## src/rtl/load_store_unit.sv

```systemverilog
// Memory-access stage: runs loads and stores against a synchronous word-wide data RAM and
// emits one register-write packet per transaction. Sub-word stores use read-modify-write.
module load_store_unit #(
  parameter int unsigned READ_LATENCY = 1
) (
  input  logic        clk,
  input  logic        rst,
  input  logic        in_valid,
  output logic        in_ready,
  input  logic        in_mem_read,
  input  logic        in_mem_write,
  input  logic        in_reg_write,
  input  logic [2:0]  in_funct3,
  input  logic [31:0] in_addr,
  input  logic [31:0] in_store_data,
  input  logic [4:0]  in_rd,
  output logic [31:0] ram_address,
  output logic [31:0] ram_data_in,
  output logic        ram_write_enable,
  input  logic [31:0] ram_data_out,
  output logic        out_valid,
  output logic [31:0] out_data,
  output logic [4:0]  out_rd,
  output logic        out_reg_write,
  output logic        out_fault
);

  localparam int unsigned CntW = (READ_LATENCY < 1) ? 1 : $clog2(READ_LATENCY + 1);
  localparam logic [CntW-1:0] CntLast = CntW'(READ_LATENCY);

  typedef enum logic [1:0] {StIdle, StRead, StWrite, StDone} state_e;

  state_e          state;
  logic [CntW-1:0] cnt;
  logic            mem_read_q;
  logic            reg_write_q;
  logic [2:0]      funct3_q;
  logic [31:0]     addr_q;
  logic [15:0]     store_lo_q;
  logic [4:0]      rd_q;
  logic [31:0]     wdata_q;

  logic        access;
  logic        fault;
  logic [7:0]  lane_byte;
  logic [15:0] lane_half;
  logic [31:0] load_val;
  logic [31:0] merge_val;

  // Alignment faults only apply to real memory accesses; ALU results are never checked.
  always_comb begin
    access = in_mem_read | in_mem_write;
    fault  = 1'b0;
    if (in_mem_read && in_mem_write) begin
      fault = 1'b1;
    end else if (access && (in_funct3 == 3'b011 || in_funct3[2:1] == 2'b11)) begin
      fault = 1'b1;
    end else if (access && in_funct3[1:0] == 2'b01 && in_addr[0]) begin
      fault = 1'b1;
    end else if (access && in_funct3 == 3'b010 && in_addr[1:0] != 2'b00) begin
      fault = 1'b1;
    end
  end

  always_comb begin
    lane_byte = ram_data_out[{addr_q[1:0], 3'b000} +: 8];
    lane_half = ram_data_out[{addr_q[1], 4'b0000} +: 16];
    case (funct3_q)
      3'b000:  load_val = {{24{lane_byte[7]}}, lane_byte};
      3'b100:  load_val = {24'h000000, lane_byte};
      3'b001:  load_val = {{16{lane_half[15]}}, lane_half};
      3'b101:  load_val = {16'h0000, lane_half};
      default: load_val = ram_data_out;
    endcase
  end

  always_comb begin
    merge_val = ram_data_out;
    if (funct3_q[1:0] == 2'b00) begin
      merge_val[{addr_q[1:0], 3'b000} +: 8] = store_lo_q[7:0];
    end else begin
      merge_val[{addr_q[1], 4'b0000} +: 16] = store_lo_q;
    end
  end

  always_ff @(posedge clk) begin
    if (rst) begin
      state         <= StIdle;
      cnt           <= '0;
      in_ready      <= 1'b1;
      out_valid     <= 1'b0;
      out_data      <= '0;
      out_rd        <= '0;
      out_reg_write <= 1'b0;
      out_fault     <= 1'b0;
      mem_read_q    <= 1'b0;
      reg_write_q   <= 1'b0;
      funct3_q      <= '0;
      addr_q        <= '0;
      store_lo_q    <= '0;
      rd_q          <= '0;
      wdata_q       <= '0;
    end else begin
      out_valid <= 1'b0;
      unique case (state)
        StIdle: begin
          if (in_valid) begin
            mem_read_q  <= in_mem_read;
            reg_write_q <= in_reg_write;
            funct3_q    <= in_funct3;
            addr_q      <= in_addr;
            store_lo_q  <= in_store_data[15:0];
            rd_q        <= in_rd;
            in_ready    <= 1'b0;
            cnt         <= '0;
            if (fault) begin
              state         <= StDone;
              out_valid     <= 1'b1;
              out_data      <= '0;
              out_rd        <= in_rd;
              out_reg_write <= 1'b0;
              out_fault     <= 1'b1;
            end else if (!access) begin
              state         <= StDone;
              out_valid     <= 1'b1;
              out_data      <= in_addr;
              out_rd        <= in_rd;
              out_reg_write <= in_reg_write;
              out_fault     <= 1'b0;
            end else if (in_mem_read || in_funct3 != 3'b010) begin
              state <= StRead;
            end else begin
              wdata_q <= in_store_data;
              state   <= StWrite;
            end
          end
        end
        StRead: begin
          if (cnt == CntLast) begin
            if (mem_read_q) begin
              state         <= StDone;
              out_valid     <= 1'b1;
              out_data      <= load_val;
              out_rd        <= rd_q;
              out_reg_write <= reg_write_q;
              out_fault     <= 1'b0;
            end else begin
              wdata_q <= merge_val;
              state   <= StWrite;
            end
          end else begin
            cnt <= cnt + CntW'(1);
          end
        end
        StWrite: begin
          state         <= StDone;
          out_valid     <= 1'b1;
          out_data      <= '0;
          out_rd        <= rd_q;
          out_reg_write <= 1'b0;
          out_fault     <= 1'b0;
        end
        StDone: begin
          state    <= StIdle;
          in_ready <= 1'b1;
        end
      endcase
    end
  end

  assign ram_write_enable = (state == StWrite) && !rst;
  assign ram_address      = (state == StRead || state == StWrite) ? {2'b00, addr_q[31:2]} : '0;
  assign ram_data_in      = wdata_q;

endmodule

```

## config.mk

```make
export PLATFORM = asap7
export DESIGN_NAME = load_store_unit
export DESIGN_NICKNAME = d
export VERILOG_FILES = /design/src/rtl/load_store_unit.sv
export SDC_FILE = /design/constraint.sdc
export NUM_CORES = 1
export LEC_CHECK = 0
export ABC_AREA = 0
export BUFFER_PORTS_ARGS = -buffer_cell BUFx2_ASAP7_75t_R
export CORE_UTILIZATION = 45
export CORNER = BC
export CTS_CLUSTER_SIZE = 14
export DETAILED_ROUTE_END_ITERATION = 7
export HOLD_SLACK_MARGIN = 12.0
export PLACE_DENSITY_LB_ADDON = 0.25
export SKIP_CTS_REPAIR_TIMING = 1
export SYNTH_ARGS = -nofsm -noshare
export SYNTH_HDL_FRONTEND = slang
export SYNTH_SLANG_ARGS = --single-unit
```

## constraint.sdc

```tcl
# times in ps, capacitances in fF
create_clock -name clk -period 190 [get_ports clk]
set_input_delay 19 -clock clk [delete_from_list [all_inputs] [get_ports clk]]
set_output_delay 19 -clock clk [all_outputs]
set_load 1 [all_outputs]
```

==> metrics.yaml, run 1 <==
route.m3.wl_mm: 1.85
final_critical_path_setup_slack_ps: -41.8
viasPerCell: 7.21
multi_input_comb_area_sq_um: 72.8
detailedPlace.worstSlack_ps: -3.81
hold_path_class: "in -> reg"
pin_count_of_the_biggest_net_entering_global_routing: 67
hold_viol_final: 0
critical_path.startpoint_type: "flip-flop"
tritoncts_num_sinks: 134
portBuffers: 213
dieArea_sq_um: 345
total_number_of_vias: 12100
num-nets-final: 1657
clock_tree.buffer_depth: 2
first_global_vias: 9243
worst_slew_margin_rel_pct: 68.9
worstMarginPinSlew_ps: 99.4
top_reg_cell_synth: "DFFHQNx1_ASAP7_75t_R"
areaGrowthSynthToFinish_pct: 44.3
violations: "negative setup slack"
seqCellArea_sq_um: 39.1
cts_inserted_buffers: 17
wirelength_m2_mm: 1.39
grt_pass1_wl_mm: 4.96
final.period_utilization_pct: 122
clock_pin_slew_on_the_worst_setup_and_hold_paths_ps: 15
endpoint_kind: "primary output"
crit_arrival_ps: 213
final_global_route_overflow_total: 0
detailedRoute.firstPassIterationCount: 4
setup_repair_after_global_routing_missed_its_margin: "true"
finalSetupViolations: 100
finish.utilization_pct: 65.4
totalWireLength_mm: 3.82
yosysUniqueCellTypes: 35
postSynthAreaPerCell_sq_um: 0.122
cellLeakagePower_nw: 114
drc: 0
detail_route.iter0.violations: 402
global_route.usage.total_pct: 11.4
synth-seq-area-share_pct: 31.7
routabilityCongestion: 0.586
timing.hold.worst_path_depth: 6
insertion_delay_ps: 63
status: "complete, but fails checks"
antenna-diode-count: 0
cts-htree-levels: 4
cts_tree: "done"
async_reset_ff_share_pct: 0
std_cell_rows: 61
chipWidth_um: 18.6
cp.required_ps: 171
fin_tns_setup_ps: -1954
totalPowerFinal_w: 0.00479
max_cap_viol_count: 0
worst-path-max-fanout: 11
final.setup_skew_ps: 3.61
i_o_pins: 216
filler_cell_count: 1380
routedWlPerCell_um: 2.27
cts_root_buf: "BUFx4_ASAP7_75t_R"
start_util_pct: 45.4
max_freq_mhz: 4310
place.detailed.hpwl_mm: 2.52
wl_m4_um: 457
worst_ir_drop_vdd_v: 0.0125
ys_warn_count: 1
fin_worst_hold_slack_ps: 4.76
syn-instance-count: 1009
dieHeight_um: 18.6
post_route_cells_drive_above_1_share_pct: 59.2
powerDensity_mw_per_mm2: 26900
worst_r2r_path_depth: 8
drtAntennaViolNets: 0
core-area_sq_um: 272
mappedNetlistArea_sq_um: 123
synth.ff_latch_count: 134
criticalPathCategory: "reg -> out"
final.min_clock_period_ps: 232
finalMaxSlewViolations: 0
[layer usage]
layer / part of all wire [%] / global-route usage (%) / up-vias
M7: 0 / 0 / -
M6: 0.13 / 0 / 0
M5: 3.2 / 3.68 / 4
M4: 12 / 3.73 / 139
M3: 48 / 20.6 / 899
M2: 36 / 28.2 / 6424
M1: - / - / 4653
[kinds of logic after synthesis]
kind of cell    after synthesis  share of synthesized area, %
other cells                   1                        0.0354
compound gates              397                          37.6
flops                       134                          31.7
xor+xnor                      2                         0.260
buf+inv                     195                          10.2
simple gates                280                          20.3
[layout make-up]
| type | count | share of cell area (%) |
|---|---|---|
| clock buffers | 20 | 2.63 |
| clock inverters | 12 | 1.05 |
| flip-flops and latches | 134 | 22.0 |
| multi-input cells | 679 | 40.9 |
| repair buffers | 620 | 29.1 |
| inverters | 93 | 2.36 |
| tie cells | 2 | 0.0491 |
| well taps | 122 | 2.00 |
[cells in the mapped netlist (3+ instances only)]
library cell | count | area (sq um)
NOR2x1_ASAP7_75t_R | 62 | 5.42
AOI21x1_ASAP7_75t_R | 15 | 1.75
OAI21x1_ASAP7_75t_R | 18 | 2.10
INVx1_ASAP7_75t_R | 89 | 3.89
AOI211x1_ASAP7_75t_R | 28 | 4.90
BUFx3_ASAP7_75t_R | 17 | 1.49
AND2x4_ASAP7_75t_R | 3 | 0.437
BUFx2_ASAP7_75t_R | 73 | 5.32
AO21x1_ASAP7_75t_R | 99 | 8.66
BUFx4f_ASAP7_75t_R | 5 | 0.583
OA21x2_ASAP7_75t_R | 23 | 2.35
OR4x1_ASAP7_75t_R | 7 | 0.714
OR2x2_ASAP7_75t_R | 3 | 0.262
OA211x2_ASAP7_75t_R | 155 | 18.1
BUFx6f_ASAP7_75t_R | 7 | 1.02
AO221x1_ASAP7_75t_R | 15 | 2.19
DFFHQNx1_ASAP7_75t_R | 134 | 39.1
OR3x1_ASAP7_75t_R | 24 | 2.10
NAND2x1_ASAP7_75t_R | 105 | 9.19
AND3x1_ASAP7_75t_R | 19 | 1.66
AO21x2_ASAP7_75t_R | 5 | 0.510
AND2x2_ASAP7_75t_R | 46 | 4.02
INVx2_ASAP7_75t_R | 3 | 0.175
AO22x1_ASAP7_75t_R | 17 | 2.23
AO32x1_ASAP7_75t_R | 11 | 1.28
AND4x1_ASAP7_75t_R | 9 | 0.919
OA31x2_ASAP7_75t_R | 9 | 1.97
[worst max-delay path: stages (launching register included)]
cell,delay [ps]
DFFHQNx1_ASAP7_75t_R,45
BUFx3_ASAP7_75t_R,18
XNOR2x2_ASAP7_75t_R,32
BUFx6f_ASAP7_75t_R,19
NOR2x1_ASAP7_75t_R,11
BUFx2_ASAP7_75t_R,16
[metrics by stage]
| stage | instances | area, sq um |
|---|---|---|
| after floorplan | 1010 | 124 |
| after global placement | 1330 | 144 |
| after detailed placement | 1330 | 144 |
| after CTS | 1362 | 150 |
| after global routing | 1682 | 178 |
| final | 1682 | 178 |
[flip-flops by register name, summed over array words and instances (netlist names), 2 cells and up]
signal,cells
out_data,32
rd_q,5
store_lo_q,16
funct3_q,3
state,2
addr_q,32
ram_data_in,32
out_rd,5
[path summary, 6_finish.rpt]
| kind | start | to | slack (ps) |
|---|---|---|---|
| max reg2reg | state[0] | out_data[10] | -22 |
| min | in_store_data[31] | ram_data_in[31] | 5 |
| max | state[0] | ram_address[11] | -42 |
| min reg2reg | ram_data_in[20] | ram_data_in[20] | 41 |
[layout by cell type, fill, tap and decap left out, types with 42 or more instances in the layout]
cell,netlist,layout
AND2x2_ASAP7_75t_R,46,42
NAND2x1_ASAP7_75t_R,105,96
AO21x1_ASAP7_75t_R,99,99
OA211x2_ASAP7_75t_R,155,155
BUFx2_ASAP7_75t_R,73,476
DFFHQNx1_ASAP7_75t_R,134,132
BUFx6f_ASAP7_75t_R,7,61
INVx1_ASAP7_75t_R,89,87
BUFx3_ASAP7_75t_R,17,77
NOR2x1_ASAP7_75t_R,62,57
[power by group]
group / total (W) / switching (W) / internal (W)
sequential: 0.00144 / 0.000124 / 0.00132
combinational: 0.00206 / 0.000950 / 0.00111
clock: 0.00129 / 0.000536 / 0.000756
Note: power is estimated with default switching activity, not from simulation.
==> run 2: changes to the inputs <==
==> constraint.sdc (replaced) <==
# times in ps, capacitances in fF
create_clock -name clk -period 206 [get_ports clk]
set_input_delay 20.6 -clock clk [delete_from_list [all_inputs] [get_ports clk]]
set_output_delay 20.6 -clock clk [all_outputs]
set_load 1 [all_outputs]
==> run 2 against run 1 <==
Effect of this change: the run still ends with negative setup slack unresolved; utilization down 3.4 points; total power is 14% lower; non-clock buffer count is 72 lower; clock-buffer cell count up 2; critical path depth unchanged; register-to-register slack improved by 16 ps; flip-flop and latch count is the same; via count is 5.3% lower; critical endpoint is now ram_address[20]; largest power group unchanged.
==> metrics.yaml, run 2 (synthesis gave the netlist of run 1 again) <==
critPathSlowestCell: "DFFHQNx1_ASAP7_75t_R"  # unchanged
drc: 0  # unchanged
start_util_pct: 45.4  # unchanged
cts_root_buf: "BUFx4_ASAP7_75t_R"  # unchanged
cp.required_ps: 185  # was 171 ps
worstMarginPinSlew_ps: 91.9  # was 99.4 ps
violations: "negative setup slack"  # unchanged
pin_count_of_the_biggest_net_entering_global_routing: 42  # was 67
core-area_sq_um: 272  # unchanged
seqCellArea_sq_um: 39.1  # about the same
max_cap_viol_count: 0  # unchanged
final.setup_skew_ps: 3.58  # was 3.61 ps
criticalPathCategory: "reg -> out"  # unchanged
path_delay_family: "buffers and inverters"  # unchanged
grt_pass1_wl_mm: 4.90  # was 4.96 mm
clock_pin_slew_on_the_worst_setup_and_hold_paths_ps: 15  # about the same
total_number_of_vias: 11500  # was 12100
place.detailed.hpwl_mm: 2.45  # was 2.52 mm
filler_cell_count: 1413  # was 1380
powerDensity_mw_per_mm2: 24500  # was 26900 mW/mm^2
critical_path.startpoint_type: "flip-flop"  # unchanged
crit_path_cell_trace: "BUFx6f > XNOR2x2 > BUFx4f > NOR2x1 > BUFx2"  # was BUFx3 > XNOR2x2 > BUFx6f > NOR2x1 > BUFx2
totalPowerFinal_w: 0.00414  # was 0.00479 W
cp_num_buf_inv: 3  # unchanged
tritoncts_num_sinks: 134  # unchanged
clock_tree.buffer_depth: 2  # unchanged
final.period_utilization_pct: 115
hold_viol_final: 0  # unchanged
portBuffers: 213  # unchanged
std_cell_rows: 61  # unchanged
routabilityCongestion: 0.584  # was 0.586
cts_tree: "done"  # unchanged
crit_arrival_ps: 216  # was 213 ps
finalMaxSlewViolations: 0  # unchanged
detail_route.iter0.violations: 286  # was 402
worst-path-max-fanout: 7  # was 11
critical_path.max_stage_delay_ps: 44  # was 45 ps
setup_repair_after_global_routing_missed_its_margin: "true"  # unchanged
multi_input_comb_area_sq_um: 72.4  # was 72.8 sq um
most-common-layout-cells: "BUFx2_ASAP7_75t_R, OA211x2_ASAP7_75t_R, DFFHQNx1_ASAP7_75t_R"  # unchanged
i_o_pins: 216  # unchanged
worst_slew_margin_rel_pct: 71.3  # was 68.9%
cts-htree-levels: 4  # unchanged
global_route.usage.total_pct: 11.2  # was 11.4%
areaGrowthSynthToFinish_pct: 36.8  # was 44.3%
first_global_vias: 9143  # was 9243
num-nets-final: 1585  # was 1657
detailedRoute.firstPassIterationCount: 4  # unchanged
post_route_cells_drive_above_1_share_pct: 56.9  # was 59.2%
dieHeight_um: 18.6  # unchanged
finalInstanceArea_sq_um: 169  # was 178 sq um
final_global_route_overflow_total: 0  # unchanged
dpl-instance-area_sq_um: 141  # was 144 sq um
worst_ir_drop_vdd_v: 0.0136  # was 0.0125 V
drtAntennaViolNets: 0  # unchanged
mostFrequentLayoutCell: "BUFx2_ASAP7_75t_R"  # unchanged
dieArea_sq_um: 345  # unchanged
insertion_delay_ps: 64  # was 63 ps
final_critical_path_setup_slack_ps: -30.2  # was -41.8 ps
chipWidth_um: 18.6  # unchanged
max_freq_mhz: 4230
cts_inserted_buffers: 17  # unchanged
finalSetupViolations: 63  # was 100
status: "complete, but fails checks"  # unchanged
viasPerCell: 7.13  # was 7.21
totalWireLength_mm: 3.58  # was 3.82 mm
final.min_clock_period_ps: 236
routedWlPerCell_um: 2.23  # was 2.27 um
antenna-diode-count: 0  # unchanged
cellLeakagePower_nw: 105  # was 114 nW
hold_path_class: "in -> reg"  # unchanged
endpoint_kind: "primary output"  # unchanged
run 2: cell count changes in the layout (fill, tap and decap cells not counted), sizes merged:
cell  before  now
BUF      640  570
INV      102  100
run 2: where the power goes:
part | switching (W) | leakage [nW] | internal, W
Combinational | 0.000823 | 78.2 | 0.000882
Clock | 0.000465 | 4.98 | 0.000636
Sequential | 0.000113 | 21.7 | 0.00122
Total | 0.00140 | 105 | 0.00274
run 2: through the flow:
step                setup WS [ps]  TNS, ps  cells  hold slack, ps  util [%]
CTS                         -40.5    -1122   1337           -23.1      54.1
detailed placement         -0.168   -0.168   1305            40.0      51.8
floorplan                    9.93        0   1010            31.7         -
finish                      -30.2     -988   1610            13.3      62.0
global route                -37.8    -1433   1610            12.1      62.0
global placement             3.04        0   1305            40.4      51.8
run 2: layout make-up:
class	instances	share of cell area, %
clock buffer	22	2.62
clock inverter	10	0.959
inverter	93	2.48
multi-input combinational	679	42.9
sequential	134	23.2
tap	122	2.11
tie	2	0.0518
timing repair buffer	548	25.8
run 2: final timing paths:
check / startpoint / end / slack, ps / cells past startpoint
max: state[1] / ram_address[20] / -30 / 5
min: in_store_data[4] / ram_data_in[4] / 13 / 6
max reg2reg: state[1] / out_data[6] / -6 / 8
min reg2reg: ram_data_in[20] / ram_data_in[20] / 41 / 1
run 2: worst reg2reg max path: stages, from the launching register on:
cell and delay [ps]:
DFFHQNx1_ASAP7_75t_R 44, BUFx6f_ASAP7_75t_R 18, XNOR2x2_ASAP7_75t_R 34, BUFx3_ASAP7_75t_R 23, INVx3_ASAP7_75t_R 6, NOR2x2_ASAP7_75t_R 18, BUFx6f_ASAP7_75t_R 22, AO221x1_ASAP7_75t_R 22
AND3x1_ASAP7_75t_R 17
run 2: layer usage:
layer / GRT usage, % / part of all wire, % / wire length [um] / vias up
M1: - / - / - / 4509
M2: 27.8 / 37 / 1330 / 6075
M3: 19.9 / 48 / 1710 / 776
M4: 4.10 / 13 / 452 / 115
M5: 3.24 / 2.7 / 95 / 0
M6: 0 / 0 / 0 / 0
M7: 0 / 0 / 0 / -
==> run 3: changes to the inputs <==
--- a/config.mk
+++ b/config.mk
@@ -5,7 +5,7 @@
 export SDC_FILE = /design/constraint.sdc
 export NUM_CORES = 1
 export LEC_CHECK = 0
-export ABC_AREA = 0
+export ABC_AREA = 1
 export BUFFER_PORTS_ARGS = -buffer_cell BUFx2_ASAP7_75t_R
 export CORE_UTILIZATION = 45
 export CORNER = BC
==> run 3 against run 2 <==
Effect of this change: the flow still finishes with violations (negative setup slack); largest cell class unchanged; critical path type unchanged; register-to-register slack got worse by 11 ps; worst setup slack got worse by 3.8 ps; synthesized cell count is 20% higher; sequential power up 14%.
==> metrics.yaml, run 3 <==
status: "complete, but fails checks"  # unchanged
violations: "negative setup slack"  # unchanged
worst_r2r_path_depth: 11  # was 8
synth.area.top_cells: "DFFHQNx1_ASAP7_75t_R, AOI21x1_ASAP7_75t_R, NOR2x1_ASAP7_75t_R"  # was DFFHQNx1_ASAP7_75t_R, OA211x2_ASAP7_75t_R, NAND2x1_ASAP7_75t_R
antenna-diode-count: 0  # unchanged
cts_root_buf: "BUFx4_ASAP7_75t_R"  # unchanged
setup_repair_after_global_routing_missed_its_margin: "true"  # unchanged
std_cell_rows: 64  # was 61
startpoint: "state[1]"  # unchanged
top_reg_cell_synth: "DFFHQNx1_ASAP7_75t_R"  # unchanged
chipWidth_um: 19.6  # was 18.6 um
routabilityCongestion: 0.572  # was 0.584
fin_worst_hold_slack_ps: 13.2  # was 13.3 ps
dieArea_sq_um: 382  # was 345 sq um
final_critical_path_setup_slack_ps: -34.0  # was -30.2 ps
reg2reg_slack_ps: -17  # was -6 ps
post-synth-top-area-fraction_pct: 28.2  # was 31.7%
yosysUniqueCellTypes: 26  # was 35
detailedPlace.worstSlack_ps: 1.90  # was -0.168 ps
cellLeakagePower_nw: 118  # was 105 nW
totalPowerFinal_w: 0.00595  # was 0.00414 W
start_util_pct: 45.9  # was 45.4%
place.detailed.hpwl_mm: 2.68  # was 2.45 mm
drc: 0  # unchanged
filler_cell_count: 1598  # was 1413
num-nets-final: 1865  # was 1585
max_cap_viol_count: 0  # unchanged
dpl.cell_count: 1512  # was 1305
tritoncts_num_sinks: 134  # unchanged
insertion_delay_ps: 66  # was 64 ps
post_route_cells_drive_above_1_share_pct: 47.0  # was 56.9%
cell_with_the_most_instances_after_synthesis: "NOR2x1_ASAP7_75t_R"  # was OA211x2_ASAP7_75t_R
syn-instance-count: 1207  # was 1009
routedWlPerCell_um: 2.10  # was 2.23 um
ys_warn_count: 1  # unchanged
detail_route.iter0.violations: 107  # was 286
synth-seq-area-share_pct: 28.2  # was 31.7%
hold_viol_final: 0  # unchanged
cts_tree: "done"  # unchanged
postSynthAreaPerCell_sq_um: 0.115  # was 0.122 sq um
worstMarginPinSlew_ps: 117  # was 91.9 ps
synth.ff_latch_count: 134  # unchanged
worst_ir_drop_vdd_v: 0.00945  # was 0.0136 V
async_reset_ff_share_pct: 0  # unchanged
r2r-end: "out_data[21]"  # was out_data[6]
dieHeight_um: 19.6  # was 18.6 um
powerDensity_mw_per_mm2: 30600  # was 24500 mW/mm^2
mappedNetlistArea_sq_um: 139  # was 123 sq um
portBuffers: 213  # unchanged
viasPerCell: 6.63  # was 7.13
final.setup_skew_ps: 5.79  # was 3.58 ps
crit_arrival_ps: 219  # was 216 ps
critical_path.startpoint_type: "flip-flop"  # unchanged
hold_path_class: "in -> reg"  # unchanged
yosys.area.top_type: "DFFHQNx1_ASAP7_75t_R"  # unchanged
finalSetupViolations: 61  # was 63
max_freq_mhz: 4170  # was 4230 MHz
final_global_route_overflow_total: 0  # unchanged
endpoint_kind: "primary output"  # unchanged
detailedRoute.firstPassIterationCount: 4  # unchanged
grt_pass1_wl_mm: 5.25  # was 4.90 mm
i_o_pins: 216  # unchanged
criticalPathCategory: "reg -> out"  # unchanged
pin_count_of_the_biggest_net_entering_global_routing: 69  # was 42
worst-path-max-fanout: 8  # was 7
global_route.usage.total_pct: 10.9  # was 11.2%
first_global_vias: 9738  # was 9143
finalMaxSlewViolations: 0  # unchanged
core-area_sq_um: 302  # was 272 sq um
clock_tree.buffer_depth: 2  # unchanged
cp.required_ps: 185  # about the same
hold_start: "in_store_data[24]"  # was in_store_data[4]
launch_instance_of_the_worst_register_to_register_path: "state[1]"  # unchanged
total_number_of_vias: 12600  # was 11500
instances_no_fill: 1895  # was 1610
cp-endpoint: "ram_address[7]"  # was ram_address[20]
worst_slew_margin_rel_pct: 63.6  # was 71.3%
final.period_utilization_pct: 116  # was 115%
totalWireLength_mm: 3.99  # was 3.58 mm
clock_pin_slew_on_the_worst_setup_and_hold_paths_ps: 13  # was 15 ps
cts_inserted_buffers: 17  # unchanged
synth_top_cells_by_count: "NOR2x1_ASAP7_75t_R, AOI21x1_ASAP7_75t_R, INVx1_ASAP7_75t_R"  # was OA211x2_ASAP7_75t_R, DFFHQNx1_ASAP7_75t_R, NAND2x1_ASAP7_75t_R
final.min_clock_period_ps: 240  # was 236 ps
cts-htree-levels: 4  # unchanged
areaGrowthSynthToFinish_pct: 40.0  # was 36.8%
mostFrequentLayoutCell: "BUFx2_ASAP7_75t_R"  # unchanged
most-common-layout-cells: "BUFx2_ASAP7_75t_R, AOI21x1_ASAP7_75t_R, INVx1_ASAP7_75t_R"  # was BUFx2_ASAP7_75t_R, OA211x2_ASAP7_75t_R, DFFHQNx1_ASAP7_75t_R
drtAntennaViolNets: 0  # unchanged
[run 3: power by group]
| part | switching, W | total, W | internal, W | leakage [nW] |
|---|---|---|---|---|
| clock network | 0.000502 | 0.00115 | 0.000648 | 5.23 |
| logic | 0.00185 | 0.00328 | 0.00143 | 91.4 |
| registers | 0.000121 | 0.00152 | 0.00139 | 21.8 |
[run 3: cell families after synthesis]
group                  after synthesis  share of synthesized area, %
AOI/OAI and AO/OA                  486                          38.2
buffers and inverters              255                          10.8
DFF                                134                          28.2
other                                1                        0.0316
and+or+nand+nor                    331                          22.7
[run 3: stage by stage]
stage / instance area, sq um / TNS [ps] / util, %
4_1_cts: 163 / -1574 / 54.0
6_report: 194 / -1273 / 64.2
5_1_grt: 194 / -1788 / 64.2
3_3_place_gp: 157 / 0 / 51.9
3_5_place_dp: 157 / 0 / 51.9
2_1_floorplan: 139 / 0 / -
[run 3: worst min path at each step]
stage	endpoint	slack, ps	cells past startpoint
final	ram_data_in[24]	13	7
after global routing	ram_data_in[24]	12	7
after CTS	rd_q[4]	-29	2
after detailed placement	addr_q[9]	38	1
after global placement	addr_q[14]	37	1
after floorplan	addr_q[0]	26	1
[run 3: final cells by class]
type                            instances  area (sq um)  area share (%)
Clock buffer                           20          4.36            2.25
Sequential cell                       134          39.1            20.1
Tap cell                              128          3.73            1.92
Inverter                              165          7.41            3.82
Tie cell                                2        0.0875          0.0451
Timing Repair Buffer                  617          51.3            26.4
Timing Repair inverter                  1        0.0583          0.0300
Clock inverter                         11          2.08            1.07
Multi-Input combinational cell        817          86.0            44.3
[run 3: worst max-delay path: stages (launching register included)]
cell	delay, ps
DFFHQNx1_ASAP7_75t_R	44
INVx2_ASAP7_75t_R	16
NOR2x2_ASAP7_75t_R	15
INVx2_ASAP7_75t_R	10
AND2x4_ASAP7_75t_R	20
BUFx12f_ASAP7_75t_R	17
NOR2x1_ASAP7_75t_R	9
BUFx2_ASAP7_75t_R	16
[run 3: per-layer routing]
metal	up-vias	wire length, um	track usage, %
M1	4975	-	-
M2	6732	1430	25.3
M3	747	1970	19.6
M4	114	466	4.95
M5	0	115	3.56
M6	0	0	0
M7	-	0	0
